## config.mk

```make
export PLATFORM = asap7
export DESIGN_NAME = range_stats_flat
export DESIGN_NICKNAME = d
export VERILOG_FILES = /design/src/rtl/range_stats_if.sv /design/src/rtl/range_stats.sv /design/src/flat_wrapper.sv
export SDC_FILE = /design/constraint.sdc
export NUM_CORES = 1
export LEC_CHECK = 0
export BUFFER_PORTS_ARGS = -buffer_cell BUFx2_ASAP7_75t_R
export CELL_PAD_IN_SITES_DETAIL_PLACEMENT = 0
export CELL_PAD_IN_SITES_GLOBAL_PLACEMENT = 1
export CORE_ASPECT_RATIO = 1.4
export CORE_MARGIN = 1
export CORE_UTILIZATION = 44
export CORNER = WC
export CTS_CLUSTER_DIAMETER = 5
export DETAILED_ROUTE_END_ITERATION = 7
export HOLD_SLACK_MARGIN = 6.0
export PLACE_DENSITY_LB_ADDON = 0.1
export REMOVE_ABC_BUFFERS = 1
export SYNTH_ARGS = -nofsm -noshare
export SYNTH_HDL_FRONTEND = slang
export SYNTH_SLANG_ARGS = --single-unit
```

## constraint.sdc

```tcl
# times in ps, capacitances in fF
create_clock -name clock -period 700 [get_ports clock]
set_input_delay 35 -clock clock [delete_from_list [all_inputs] [get_ports clock]]
set_output_delay 35 -clock clock [all_outputs]
set_load 3 [all_outputs]
```

## src/rtl/range_stats_if.sv

```systemverilog
// Sample/result bundle for range_stats. The count signal exists only when
// RANGE_STATS_COUNT_EN is defined; state_dbg exposes the FSM state.
interface range_stats_if #(
  parameter int WIDTH = 8,
  parameter int CNT_W = 16
);
  logic [WIDTH-1:0] data_in;
  logic             go;
  logic             finish;
  logic [1:0]       mode;
  logic [WIDTH-1:0] result;
  logic             valid;
  logic             busy;
  logic             debug_error;
  logic [1:0]       state_dbg;
`ifdef RANGE_STATS_COUNT_EN
  logic [CNT_W-1:0] count;
`endif

  // Sequence framing: go marks the first sample, finish the last; valid is a
  // one-cycle pulse with result (and count) stable until the next pulse.
  modport master (
    output data_in, go, finish, mode,
    input  result, valid, busy, debug_error, state_dbg
`ifdef RANGE_STATS_COUNT_EN
    , input count
`endif
  );

  modport slave (
    input  data_in, go, finish, mode,
    output result, valid, busy, debug_error, state_dbg
`ifdef RANGE_STATS_COUNT_EN
    , output count
`endif
  );
endinterface

```

## src/rtl/range_stats.sv

```systemverilog
// Streaming min/max tracker reporting range, max, min or midpoint per sequence.
// Optional sample counter compiled in with RANGE_STATS_COUNT_EN.
module range_stats #(
  parameter int WIDTH = 8,
  parameter int CNT_W = 16
) (
  input logic         clock,
  input logic         reset,
  range_stats_if.slave bus
);
  typedef enum logic [1:0] {
    IDLE  = 2'd0,
    RUN   = 2'd1,
    ERROR = 2'd2
  } state_t;

  generate
    if (WIDTH < 2 || CNT_W < 1) begin : g_bad_param
      $error("range_stats: WIDTH must be >= 2 and CNT_W >= 1");
    end
  endgenerate

  state_t           state;
  logic [WIDTH-1:0] min_r;
  logic [WIDTH-1:0] max_r;
  logic [1:0]       mode_r;
  logic [WIDTH-1:0] result_r;
  logic             valid_r;
  logic             error_r;

  logic [WIDTH-1:0] nxt_min;
  logic [WIDTH-1:0] nxt_max;
  logic [WIDTH:0]   mid_sum;
  logic [WIDTH-1:0] sel;

  // Final statistics include the sample presented alongside finish.
  always_comb begin
    nxt_max = (bus.data_in > max_r) ? bus.data_in : max_r;
    nxt_min = (bus.data_in < min_r) ? bus.data_in : min_r;
    mid_sum = {1'b0, nxt_max} + {1'b0, nxt_min};
    sel     = nxt_max - nxt_min;
    case (mode_r)
      2'b01:   sel = nxt_max;
      2'b10:   sel = nxt_min;
      2'b11:   sel = mid_sum[WIDTH:1];
      default: sel = nxt_max - nxt_min;
    endcase
  end

`ifdef RANGE_STATS_COUNT_EN
  logic [CNT_W-1:0] cnt_r;
  logic [CNT_W-1:0] count_r;
  logic [CNT_W-1:0] cnt_nxt;
  assign cnt_nxt   = (cnt_r == {CNT_W{1'b1}}) ? cnt_r : cnt_r + 1'b1;
  assign bus.count = count_r;
`endif

  always_ff @(posedge clock or negedge reset) begin
    if (!reset) begin
      state    <= IDLE;
      min_r    <= '0;
      max_r    <= '0;
      mode_r   <= 2'b00;
      result_r <= '0;
      valid_r  <= 1'b0;
      error_r  <= 1'b0;
`ifdef RANGE_STATS_COUNT_EN
      cnt_r    <= '0;
      count_r  <= '0;
`endif
    end else begin
      valid_r <= 1'b0;
      case (state)
        IDLE, ERROR: begin
          if (bus.finish) begin
            state   <= ERROR;
            error_r <= 1'b1;
          end else if (bus.go) begin
            state   <= RUN;
            error_r <= 1'b0;
            min_r   <= bus.data_in;
            max_r   <= bus.data_in;
            mode_r  <= bus.mode;
`ifdef RANGE_STATS_COUNT_EN
            cnt_r   <= {{(CNT_W-1){1'b0}}, 1'b1};
`endif
          end
        end
        RUN: begin
          if (bus.go) begin
            state   <= ERROR;
            error_r <= 1'b1;
          end else if (bus.finish) begin
            state    <= IDLE;
            result_r <= sel;
            valid_r  <= 1'b1;
`ifdef RANGE_STATS_COUNT_EN
            count_r  <= cnt_nxt;
`endif
          end else begin
            min_r <= nxt_min;
            max_r <= nxt_max;
`ifdef RANGE_STATS_COUNT_EN
            cnt_r <= cnt_nxt;
`endif
          end
        end
        default: state <= IDLE;
      endcase
    end
  end

  assign bus.result      = result_r;
  assign bus.valid       = valid_r;
  assign bus.busy        = (state == RUN);
  assign bus.debug_error = error_r;
  assign bus.state_dbg   = state;
endmodule

```

## src/flat_wrapper.sv

```systemverilog
// flat-port wrapper written by rule: the top's interface ports become plain ports
module range_stats_flat 
#(
  parameter int WIDTH = 8,
  parameter int CNT_W = 16
)
  (clock, reset, bus_data_in, bus_go, bus_finish, bus_mode, bus_result, bus_valid, bus_busy, bus_debug_error, bus_state_dbg);
  range_stats_if #(.WIDTH(WIDTH), .CNT_W(CNT_W)) bus_i ();
  input logic clock;
  input logic reset;
  input wire logic [$bits(bus_i.data_in)-1:0] bus_data_in;
  input wire logic [$bits(bus_i.go)-1:0] bus_go;
  input wire logic [$bits(bus_i.finish)-1:0] bus_finish;
  input wire logic [$bits(bus_i.mode)-1:0] bus_mode;
  output wire logic [$bits(bus_i.result)-1:0] bus_result;
  output wire logic [$bits(bus_i.valid)-1:0] bus_valid;
  output wire logic [$bits(bus_i.busy)-1:0] bus_busy;
  output wire logic [$bits(bus_i.debug_error)-1:0] bus_debug_error;
  output wire logic [$bits(bus_i.state_dbg)-1:0] bus_state_dbg;
  assign bus_i.data_in = bus_data_in;
  assign bus_i.go = bus_go;
  assign bus_i.finish = bus_finish;
  assign bus_i.mode = bus_mode;
  assign bus_result = bus_i.result;
  assign bus_valid = bus_i.valid;
  assign bus_busy = bus_i.busy;
  assign bus_debug_error = bus_i.debug_error;
  assign bus_state_dbg = bus_i.state_dbg;
  range_stats #(.WIDTH(WIDTH), .CNT_W(CNT_W)) u_core (.clock(clock), .reset(reset), .bus(bus_i));
endmodule
```

==> impl_metrics.tcl, run 1 <==
set metrics [dict create \
    grtUsageTotal 0.0774 \
    reg2reg_depth 16 \
    drive_above_1_share 0.465 \
    synthAdderAreaFrac 0.0435 \
    via_per_inst 6.26 \
    ys_seq_area_frac 0.248 \
    yosys.area_share.simple 0.250 \
    period_minus_slack_ps 739 \
    power.switching_uw 123 \
    required_ps 752 \
    slowest_stage "DFFASRHQNx1" \
    die_area_sq_um 150 \
    first_pass_iters 4 \
    critPathKind "reg2reg" \
    synth_compound_area_frac 0.273 \
    cts_tree "built" \
    vdd_drop_max_uv 1240 \
    violations "setup timing" \
    cts_max_level 2 \
    place.gp.congestion 0.582 \
    min_path_type "in2reg" \
    final_hold_viol_count 0 \
    path_buf_inv 1 \
    holdPathStages 3 \
    power.total_uw 300 \
    vias 3360 \
    place_inst 518 \
    cts_buffer_depth 2 \
    ant_nets 0 \
    row_count 44 \
    diodes 0 \
    die_x_um 10.6 \
    rsz0062_at_grt "true" \
    core_sq_um 102 \
    maxCapViolations 0 \
    p_int_uw 177 \
    rrSetupSlack_ps -39 \
    nets 466 \
    clk_pin_slew_ps 31 \
    hold_ws_ps 9.42 \
    synthCells 344 \
    start_util 0.450 \
    synth_comb_area_leader "compound AO/OA/AOI/OAI gates" \
    min_to "u_core.mode_r[0]$_DFFE_PN0P_" \
    cts_sinks 30 \
    die_h_um 14.1 \
    pwr-share-seq 0.192 \
    wirelength_um 904 \
    grt_start_max_net_pins 31 \
    finalNonFillerCells 537 \
    crit_family "compound AO/OA/AOI/OAI gates" \
    synthArstFlopShare 1.00 \
    grt-ovfl-total 0 \
    p_comb_frac 0.710 \
    timing.rr.start "u_core.min_r[4]$_DFFE_PN0P_" \
    slew_headroom 0.367 \
    swShare 0.409 \
    finalClockSkew_ps 4.06 \
    p_clk_frac 0.098 \
    worstPathCellList "XOR2x1 -> OA211x2 -> OA21x2 -> OR2x6 -> AO21x2 -> NAND2x1 -> OA21x2 -> NAND2x1 -> FAx1 -> INVx1 -> FAx1 -> MAJx2 -> AO221x1 -> AO21x1 -> AO31x2 -> OA22x2" \
    clock.fmax_mhz 1350 \
    yosys_warnings 1 \
    worstSetupEndpointType "flop" \
    yosysUniqueCellTypes 48 \
    p_leak_uw 0.503 \
    grt_pass1_wl_um 1470 \
    outcome "finished with violations" \
    io_buffer_count 26 \
    netlist_area_sq_um 45.9 \
    grt_pass1_vias 3234 \
    worst_slack_ps -38.6 \
    post-place-ws_ps -57.1 \
    ios 27 \
    drc 0 \
    min_from "bus_mode[0]" \
    tns_ps -138 \
    cp_slowest_stage_delay_ps 106 \
    cts_root_buffer "BUFx4" \
    insertion_delay_ps 79 \
    numCtsBuffers 5 \
    syn_avg_cell_area_sq_um 0.133 \
    area_growth_pct 18.7 \
    cp.arrival_ps 791 \
    cp_max_fo 5 \
    startpoint_type "flop" \
    synth_ff_type "DFFASRHQNx1" \
    synth-seq-cells 30 \
    r2r_end "u_core.bus.result[6]$_DFFE_PN0P_" \
    drv_slew 0 \
    period_share 1.06 \
    drtIter0Drc 80 \
    power.density_nw_per_um2 5500 \
    routedWlPerCell_um 1.68 \
    dp_hpwl_um 747 \
    setup_viol 5 \
    synth_xor_area_frac 0.0753 \
    worst_slew_pin_slew_ps 202 \
]
## worst max-delay path by stage
stage                                startpoint  cells after the start                          endpoint  slack [ps]
finish              u_core.min_r[4]$_DFFE_PN0P_                     16  u_core.bus.result[6]$_DFFE_PN0P_         -39
global route        u_core.min_r[4]$_DFFE_PN0P_                     16  u_core.bus.result[6]$_DFFE_PN0P_         -64
CTS                 u_core.min_r[4]$_DFFE_PN0P_                     16  u_core.bus.result[6]$_DFFE_PN0P_         -46
detailed placement  u_core.min_r[4]$_DFFE_PN0P_                     15  u_core.bus.result[5]$_DFFE_PN0P_         -57
global placement    u_core.min_r[4]$_DFFE_PN0P_                     15  u_core.bus.result[5]$_DFFE_PN0P_         -50
floorplan           u_core.min_r[4]$_DFFE_PN0P_                     16  u_core.bus.result[6]$_DFFE_PN0P_         -98
## cell usage in the layout (no fill, tap or decap), types with 11 or more instances in the layout
cell type,count
BUFx2,87
AO21x1,28
NOR2x1,19
AND3x1,11
AO221x1,11
OA21x2,17
NAND2x1,23
TIEHIx1,30
INVx1,34
AND2x2,24
DFFASRHQNx1,30
## routing by layer
layer | wire (um) | part of all wire | GRT usage | vias to the layer above
M1 | - | - | - | 1355
M2 | 315 | 0.35 | 0.154 | 1821
M3 | 499 | 0.55 | 0.177 | 155
M4 | 61 | 0.067 | 0.0164 | 29
M5 | 28 | 0.031 | 0.0242 | 0
M6 | 0 | 0 | 0 | 0
M7 | 0 | 0 | 0 | -
## power groups by stage
stage | combinational, uW | sequential, uW | clock, uW
5_1_grt | 223 | 58.4 | 31.5
3_3_place_gp | 208 | 58.5 | 0
6_report | 213 | 57.7 | 29.4
4_1_cts | 212 | 57.8 | 30.4
2_1_floorplan | 160 | 60.6 | 0
3_5_place_dp | 210 | 58.7 | 0
## state kept, by name (all words and copies together) (netlist names)
register and count:
u_core.bus.debug_error 1, u_core.bus.result 8, u_core.mode_r 2, u_core.max_r 8, u_core.min_r 8, u_core.bus.state_dbg 2
u_core.bus.valid 1
## cell families after synthesis
family / count (synthesis)
simple gates: 116
flops: 30
compound gates: 102
other cells: 1
fa+ha+maj: 13
xor+xnor: 21
buf+inv: 61
## stage by stage
step	util	area (sq um)
floorplan	-	43.7
global placement	0.516	52.7
detailed placement	0.516	52.7
CTS	0.532	54.2
global route	0.534	54.5
finish	0.534	54.5
## timing repair
item	CTS	global route
endpoints found under the hold margin	38	1
resized for setup	5	1
hold buffers	8	1
pin swaps	6	4
endpoints found under the setup margin	6	6
setup buffers	0	2
## layout make-up
cell class	instances	area (sq um)
multi-input combinational	252	29.7
clock buffer	6	0.685
fill	545	47.5
inverter	35	1.59
sequential	30	11.4
tie	30	1.31
timing repair buffer	94	7.19
tap	88	2.57
clock inverter	2	0.146
## worst min-delay path, stage by stage
cell and delay (ps):
BUFx2 23, BUFx2 27, AO21x1 30
## cell usage after synthesis, types with 2 or more instances
library cell  instances  area share
DFFASRHQNx1          30        0.25
AO22x2                7       0.022
FAx1                  4       0.018
BUFx4f                2      0.0051
NAND2x1              25       0.048
MAJx2                 9       0.026
AOI22x1               4       0.013
AOI211x1              5       0.019
OAI22x1               2      0.0064
OR3x1                 5      0.0095
OR2x2                 8       0.015
OA21x2               17       0.038
AO221x1              11       0.035
XNOR2x1               2      0.0076
NOR2x1               19       0.036
AND4x1                3      0.0067
OR4x1                 4      0.0089
OA211x2               6       0.015
XNOR2x2               9       0.031
AND2x2               24       0.046
XOR2x2                6       0.021
BUFx2                 5      0.0079
BUFx8                 3       0.011
NAND3x1               5       0.017
AO31x2                2       0.010
XOR2x1                4       0.015
AO22x1                4       0.011
AOI21x1               2      0.0051
NOR3x1                8       0.028
BUFx5                 2      0.0051
BUFx6f               12       0.038
INVx1                34       0.032
OA22x2                7       0.022
AO21x1               30       0.057
AND3x1               11       0.021
(Power assumes the default switching activity.)
==> run 2: changes to the inputs <==
- BUFFER_PORTS_ARGS: -buffer_cell BUFx2_ASAP7_75t_R -> -buffer_cell BUFx3_ASAP7_75t_R
- MAX_ROUTING_LAYER: default -> M5
==> run 2 against run 1 <==
  * The run still ends with setup timing unresolved
  * Combinational power about the same
  * Global-route usage rose by 2.4 points
  * Worst setup slack got worse by 3.1 ps
  * Power is 1.5% higher
  * Utilization grew 0.31 points
  * First-iteration DRC count fell by 44%
  * Clock skew grew 0.35 ps
  * Critical path depth unchanged
  * Final cell count shrank 0.37%
  * Clock power is 12% higher
  * Design area grew 0.59%
  * Register-to-register slack got worse by 3 ps
  * Critical endpoint unchanged
==> impl_metrics.tcl, run 2 (synthesis gave the netlist of run 1 again) <==
set metrics [dict create \
    slew_headroom 0.367 \
    period_share 1.06 \
    cts_buffer_depth 2 \
    io_buffer_count 26 \
    drv_slew 0 \
    clock.fmax_mhz 1350 \
    reg2reg_depth 16 \
    drive_above_1_share 0.461 \
    wirelength_um 895 \
    start_util 0.450 \
    drc 0 \
    startpoint_type "flop" \
    cp_max_fo 5 \
    row_count 44 \
    final_common_cell "BUFx2" \
    numCtsBuffers 5 \
    critPathLaunch "u_core.min_r[4]$_DFFE_PN0P_" \
    worstSetupEndpointType "flop" \
    core_sq_um 102 \
    m4_length_um 50 \
    highest_layer "M5" \
    post-place-ws_ps -60.5 \
    cts_sinks 30 \
    dr_wl_m3_um 500 \
    vdd_drop_max_uv 1310 \
    ios 27 \
    worstPathCellList "XOR2x1 -> OA211x2 -> OA21x2 -> OR2x6 -> AO21x2 -> NAND2x1 -> OA21x2 -> NAND2x1 -> FAx1 -> INVx1 -> FAx1 -> MAJx2 -> AO221x1 -> AO21x1 -> AO31x2 -> OA22x2" \
    grt_start_max_net_pins 31 \
    finalClockSkew_ps 4.41 \
    first_pass_iters 4 \
    clk_pin_slew_ps 29 \
    p_leak_uw 0.517 \
    area_growth_pct 19.4 \
    cts_tree "built" \
    hold_ws_ps 9.49 \
    worst_slew_pin_slew_ps 202 \
    grt_pass1_vias 3188 \
    grt_pass1_wl_um 1490 \
    worst_slack_ps -41.7 \
    dp_hpwl_um 734 \
    cts_root_buffer "BUFx4" \
    critPathCapture "u_core.bus.result[6]$_DFFE_PN0P_" \
    die_x_um 10.6 \
    slowest_stage "DFFASRHQNx1" \
    drtIter0Drc 45 \
    min_path_type "in2reg" \
    place.gp.congestion 0.626 \
    cp_slowest_stage_delay_ps 104 \
    final_cell_mix "57 x BUFx2, 34 x INVx1, 33 x BUFx3" \
    cts_max_level 2 \
    required_ps 750 \
    maxCapViolations 0 \
    rrSetupSlack_ps -42 \
    critPathKind "reg2reg" \
    fillCellCount 602 \
    violations "setup timing" \
    rsz0062_at_grt "true" \
    diodes 0 \
    nets 465 \
    wl_m2_um 317 \
    via_per_inst 6.24 \
    power.density_nw_per_um2 5550 \
    setup_viol 5 \
    cp.arrival_ps 792 \
    outcome "finished with violations" \
    insertion_delay_ps 78 \
    grtUsageTotal 0.101 \
    final_hold_viol_count 0 \
    timing.rr.start "u_core.min_r[4]$_DFFE_PN0P_" \
    die_area_sq_um 150 \
    routedWlPerCell_um 1.67 \
    ant_nets 0 \
    die_h_um 14.1 \
    r2r_end "u_core.bus.result[6]$_DFFE_PN0P_" \
    period_minus_slack_ps 742 \
    vias 3339 \
    grt-ovfl-total 0 \
]
-- run 2: cell count changes in the layout (fill, tap and decap cells not counted), sizes merged --
| cell | delta |
|---|---|
| INV | -2 |
-- run 2: timing repair --
action,4_1_cts,5_1_grt
setup endpoints to repair,6,6
resized for setup,7,1
hold endpoints to repair,40,2
pin swaps,6,3
setup buffers,3,0
hold buffers,9,2
-- run 2: where the power goes --
group / switching (uW) / total, uW / internal, uW
Combinational: 99.8 / 214 / 114
Sequential: 6.85 / 57.5 / 50.6
Clock: 13.4 / 32.8 / 19.4
-- run 2: worst max-delay path, delay by kind of cell, from the launching register on --
family                     cells  cell delay, ps
adders and majority gates      3             138
AOI/OAI and AO/OA              8             317
DFF                            1             104
xor gates and xnor gates       1              45
buffers and inverters          1              30
and+or+nand+nor                3              79
-- run 2: worst min path at each step --
stage                 from  slack (ps)                                  to  cells past startpoint
3_3_place_gp         reset          63    u_core.bus.result[4]$_DFFE_PN0P_                      1
2_1_floorplan        reset           7  u_core.bus.debug_error$_DFFE_PN0P_                      0
4_1_cts        bus_mode[1]           7        u_core.mode_r[1]$_DFFE_PN0P_                      3
6_report       bus_mode[0]           9        u_core.mode_r[0]$_DFFE_PN0P_                      3
5_1_grt        bus_mode[0]           5        u_core.mode_r[0]$_DFFE_PN0P_                      3
3_5_place_dp         reset          64    u_core.bus.result[6]$_DFFE_PN0P_                      1
-- run 2: metrics by stage --
stage,total power [uW],cells,setup TNS [ps],util,area [sq um]
global placement,269,515,-217,0.518,52.8
detailed placement,270,515,-270,0.518,52.8
finish,304,535,-152,0.538,54.8
CTS,308,534,-212,0.537,54.8
global route,318,535,-297,0.538,54.8
floorplan,221,347,-425,-,43.7
-- run 2: per-layer routing --
metal  global-route usage  up-vias
M1                      -     1352
M2                  0.157     1839
M3                  0.177      125
M4                 0.0175       23
M5                 0.0214        0
M6                      -        0
M7                      -        -
-- run 2: area by class of cell --
type / instances / area, sq um / share of cell area
inverter: 35 / 1.59 / 0.0290
multi-input combinational: 252 / 29.6 / 0.540
timing repair buffer: 93 / 7.48 / 0.136
sequential: 30 / 11.4 / 0.207
clock buffer: 7 / 0.919 / 0.0168
tap: 88 / 2.57 / 0.0468
tie: 30 / 1.31 / 0.0239
==> run 3: changes to the inputs <==
- ABC_AREA: default -> 1
- ABC_CLOCK_PERIOD_IN_PS: default -> 700
==> run 3 against run 2 <==
  * The flow now finishes without violations
  * Clock skew up 0.16 ps
  * Power decreased by 1.3%
  * Global-route usage increased by 0.57 points
  * Combinational power decreased by 3%
  * Sequential cell count did not move
  * Non-clock buffer count decreased by 16
  * Critical path depth is 2 higher
  * Sequential power grew 4.2%
  * Synthesized cell count rose by 25%
  * First-iteration DRC count decreased by 20%
  * Via count up 10%
  * Critical endpoint is now u_core.bus.result[5]$_DFFE_PN0P_
  * Highest routed layer unchanged
==> impl_metrics.tcl, run 3 <==
set metrics [dict create \
    p_leak_uw 0.539 \
    cts_buffer_depth 2 \
    die_area_sq_um 162 \
    worstSetupEndpointType "flop" \
    grt-ovfl-total 0 \
    wirelength_um 1010 \
    seq_area_sq_um 11.4 \
    yosys.area.top_type "DFFASRHQNx1" \
    synth_top_area_frac 0.226 \
    first_pass_iters 2 \
    ys_seq_area_frac 0.226 \
    nets 538 \
    die_h_um 14.7 \
    required_ps 749 \
    m4_length_um 43 \
    worst_slack_ps 4.60 \
    numCtsBuffers 5 \
    synth_ff_type "DFFASRHQNx1" \
    hold_ws_ps 17.5 \
    grt_pass1_vias 3548 \
    synthArstFlopShare 1.00 \
    worstPathCellList "NAND2x1 -> NAND2x1 -> NOR2x1 -> NAND2x1 -> INVx1 -> AOI21x1 -> OR2x2 -> OA21x2 -> INVx2 -> NAND2x2 -> FAx1 -> FAx1 -> INVx1 -> NOR2x1 -> OAI21x1 -> OR2x2 -> AOI21x1 -> AOI21x1" \
    maxCapViolations 0 \
    grtUsageTotal 0.107 \
    syn_avg_cell_area_sq_um 0.117 \
    dp_hpwl_um 843 \
    grt_start_max_net_pins 31 \
    setup_viol 0 \
    startpoint_type "flop" \
    outcome "finished, final reports clean" \
    cts_root_buffer "BUFx4" \
    synth_area_leaders "DFFASRHQNx1 23%, NAND2x1 12%, OAI21x1 10%" \
    tns_ps 0 \
    min_path_type "in2reg" \
    vdd_drop_max_uv 1160 \
    clk_pin_slew_ps 31 \
    multi_input_area_sq_um 33.7 \
    final_cell_mix "67 x NAND2x1, 63 x INVx1, 49 x NOR2x1" \
    drc 0 \
    via_per_inst 5.99 \
    drive_above_1_share 0.269 \
    insertion_delay_ps 79 \
    cts_tree "built" \
    cts_max_level 2 \
    worst_slew_pin_slew_ps 207 \
    core_sq_um 111 \
    wl_m2_um 401 \
    ant_nets 0 \
    place.gp.congestion 0.630 \
    utilization 0.533 \
    path_buf_inv 3 \
    die_x_um 11.0 \
    cp_max_fo 5 \
    slowest_stage "DFFASRHQNx1" \
    drv_slew 0 \
    yosys_warnings 1 \
    cp_slowest_stage_delay_ps 122 \
    row_count 46 \
    finalClockSkew_ps 4.58 \
    power.density_nw_per_um2 5060 \
    synthTopCellsByCount "69 x NAND2x1, 65 x INVx1, 49 x NOR2x1" \
    synth-seq-cells 30 \
    routedWlPerCell_um 1.65 \
    final_hold_viol_count 0 \
    diodes 0 \
    area_growth_pct 17.9 \
    grt_pass1_wl_um 1700 \
    synthCells 429 \
    slew_headroom 0.353 \
    final_common_cell "NAND2x1" \
    yosysMostFrequentCell "NAND2x1" \
    yosysUniqueCellTypes 35 \
    drtIter0Drc 36 \
    post-place-ws_ps -11.7 \
    critPathKind "reg2reg" \
    period_share 0.993 \
    cp.arrival_ps 744 \
    fillCellCount 661 \
    clock.fmax_mhz 1440 \
    dr_wl_m3_um 547 \
    netlist_area_sq_um 50.3 \
    rsz0062_at_grt "true" \
    io_buffer_count 26 \
    crit_family "simple AND/OR/NAND/NOR gates" \
    period_minus_slack_ps 695 \
    cts_sinks 30 \
    start_util 0.452 \
    ios 27 \
    vias 3674 \
]
[run 3: changes by cell type after synthesis, moves of 17 or more]
cell / before / now
AOI21x1: 2 / 38
NAND2x1: 25 / 69
INVx1: 34 / 65
OAI21x1: 1 / 43
NOR2x1: 19 / 49
AO21x1: 30 / 13
[run 3: repair_timing]
item | 4_1_cts | 5_1_grt
hold buffers | 7 | 0
pin swaps | 3 | 11
endpoints found under the hold margin | 33 | 0
setup buffers | 4 | 2
resized for setup | 1 | 7
endpoints found under the setup margin | 6 | 7
[run 3: layout make-up]
| type | instances | share of cell area |
|---|---|---|
| Sequential cell | 30 | 0.192 |
| Clock buffer | 8 | 0.0162 |
| Tie cell | 30 | 0.0221 |
| Timing Repair Buffer | 77 | 0.104 |
| Multi-Input combinational cell | 307 | 0.568 |
| Tap cell | 92 | 0.0452 |
| Inverter | 69 | 0.0533 |
[run 3: metal layers]
metal / vias to the layer above / global-route usage / share of wire
M1: 1523 / - / -
M2: 2019 / 0.183 / 0.40
M3: 115 / 0.182 / 0.54
M4: 17 / 0.0124 / 0.042
M7: - / - / 0
M6: 0 / - / 0
M5: 0 / 0.0172 / 0.018
[run 3: path summary, 6_finish.rpt]
path                       slack, ps  depth (start not counted)                        startpoint                                to
hold / removal                    17                          2                        bus_finish        u_core.bus.valid$_DFF_PN0_
max in group asynchronous        618                          3                             reset       u_core.min_r[4]$_DFFE_PN0P_
setup reg to reg                   5                         18       u_core.min_r[7]$_DFFE_PN0P_  u_core.bus.result[5]$_DFFE_PN0P_
hold reg to reg                   83                          1  u_core.bus.result[2]$_DFFE_PN0P_  u_core.bus.result[2]$_DFFE_PN0P_
setup / recovery                   5                         18       u_core.min_r[7]$_DFFE_PN0P_  u_core.bus.result[5]$_DFFE_PN0P_
min in group asynchronous         36                          3                             reset  u_core.bus.result[7]$_DFFE_PN0P_
[run 3: kinds of logic after synthesis]
family / synth area share
AND/OR/NAND/NOR: 0.284
AO/OA/AOI/OAI: 0.317
buffers and inverters: 0.106
flip-flops: 0.226
XOR/XNOR: 0.0452
adder cells (fa/ha/maj): 0.0214
other: 0.000869
[run 3: through the flow]
step                      std cells  cell area (sq um)  power, uW
after detailed placement        592               57.2        264
after CTS                       611               59.0        300
after floorplan                 436               49.4        221
final                           613               59.4        301
after global placement          592               57.2        262
after global routing            613               59.4        316
[run 3: power by group]
part	internal (uW)	switching [uW]
clock network	19.5	14.3
logic	83.8	123
registers	51.5	8.27
[run 3: worst reg2reg max path, stage by stage (launching register included)]
cell and delay, ps:
DFFASRHQNx1 122, NAND2x1 44, NAND2x1 21, NOR2x1 21
NAND2x1 20, INVx1 18, AOI21x1 26, OR2x2 41
OA21x2 32, INVx2 20, NAND2x2 19, FAx1 59
FAx1 56, INVx1 38, NOR2x1 29, OAI21x1 27
OR2x2 35, AOI21x1 17, AOI21x1 19
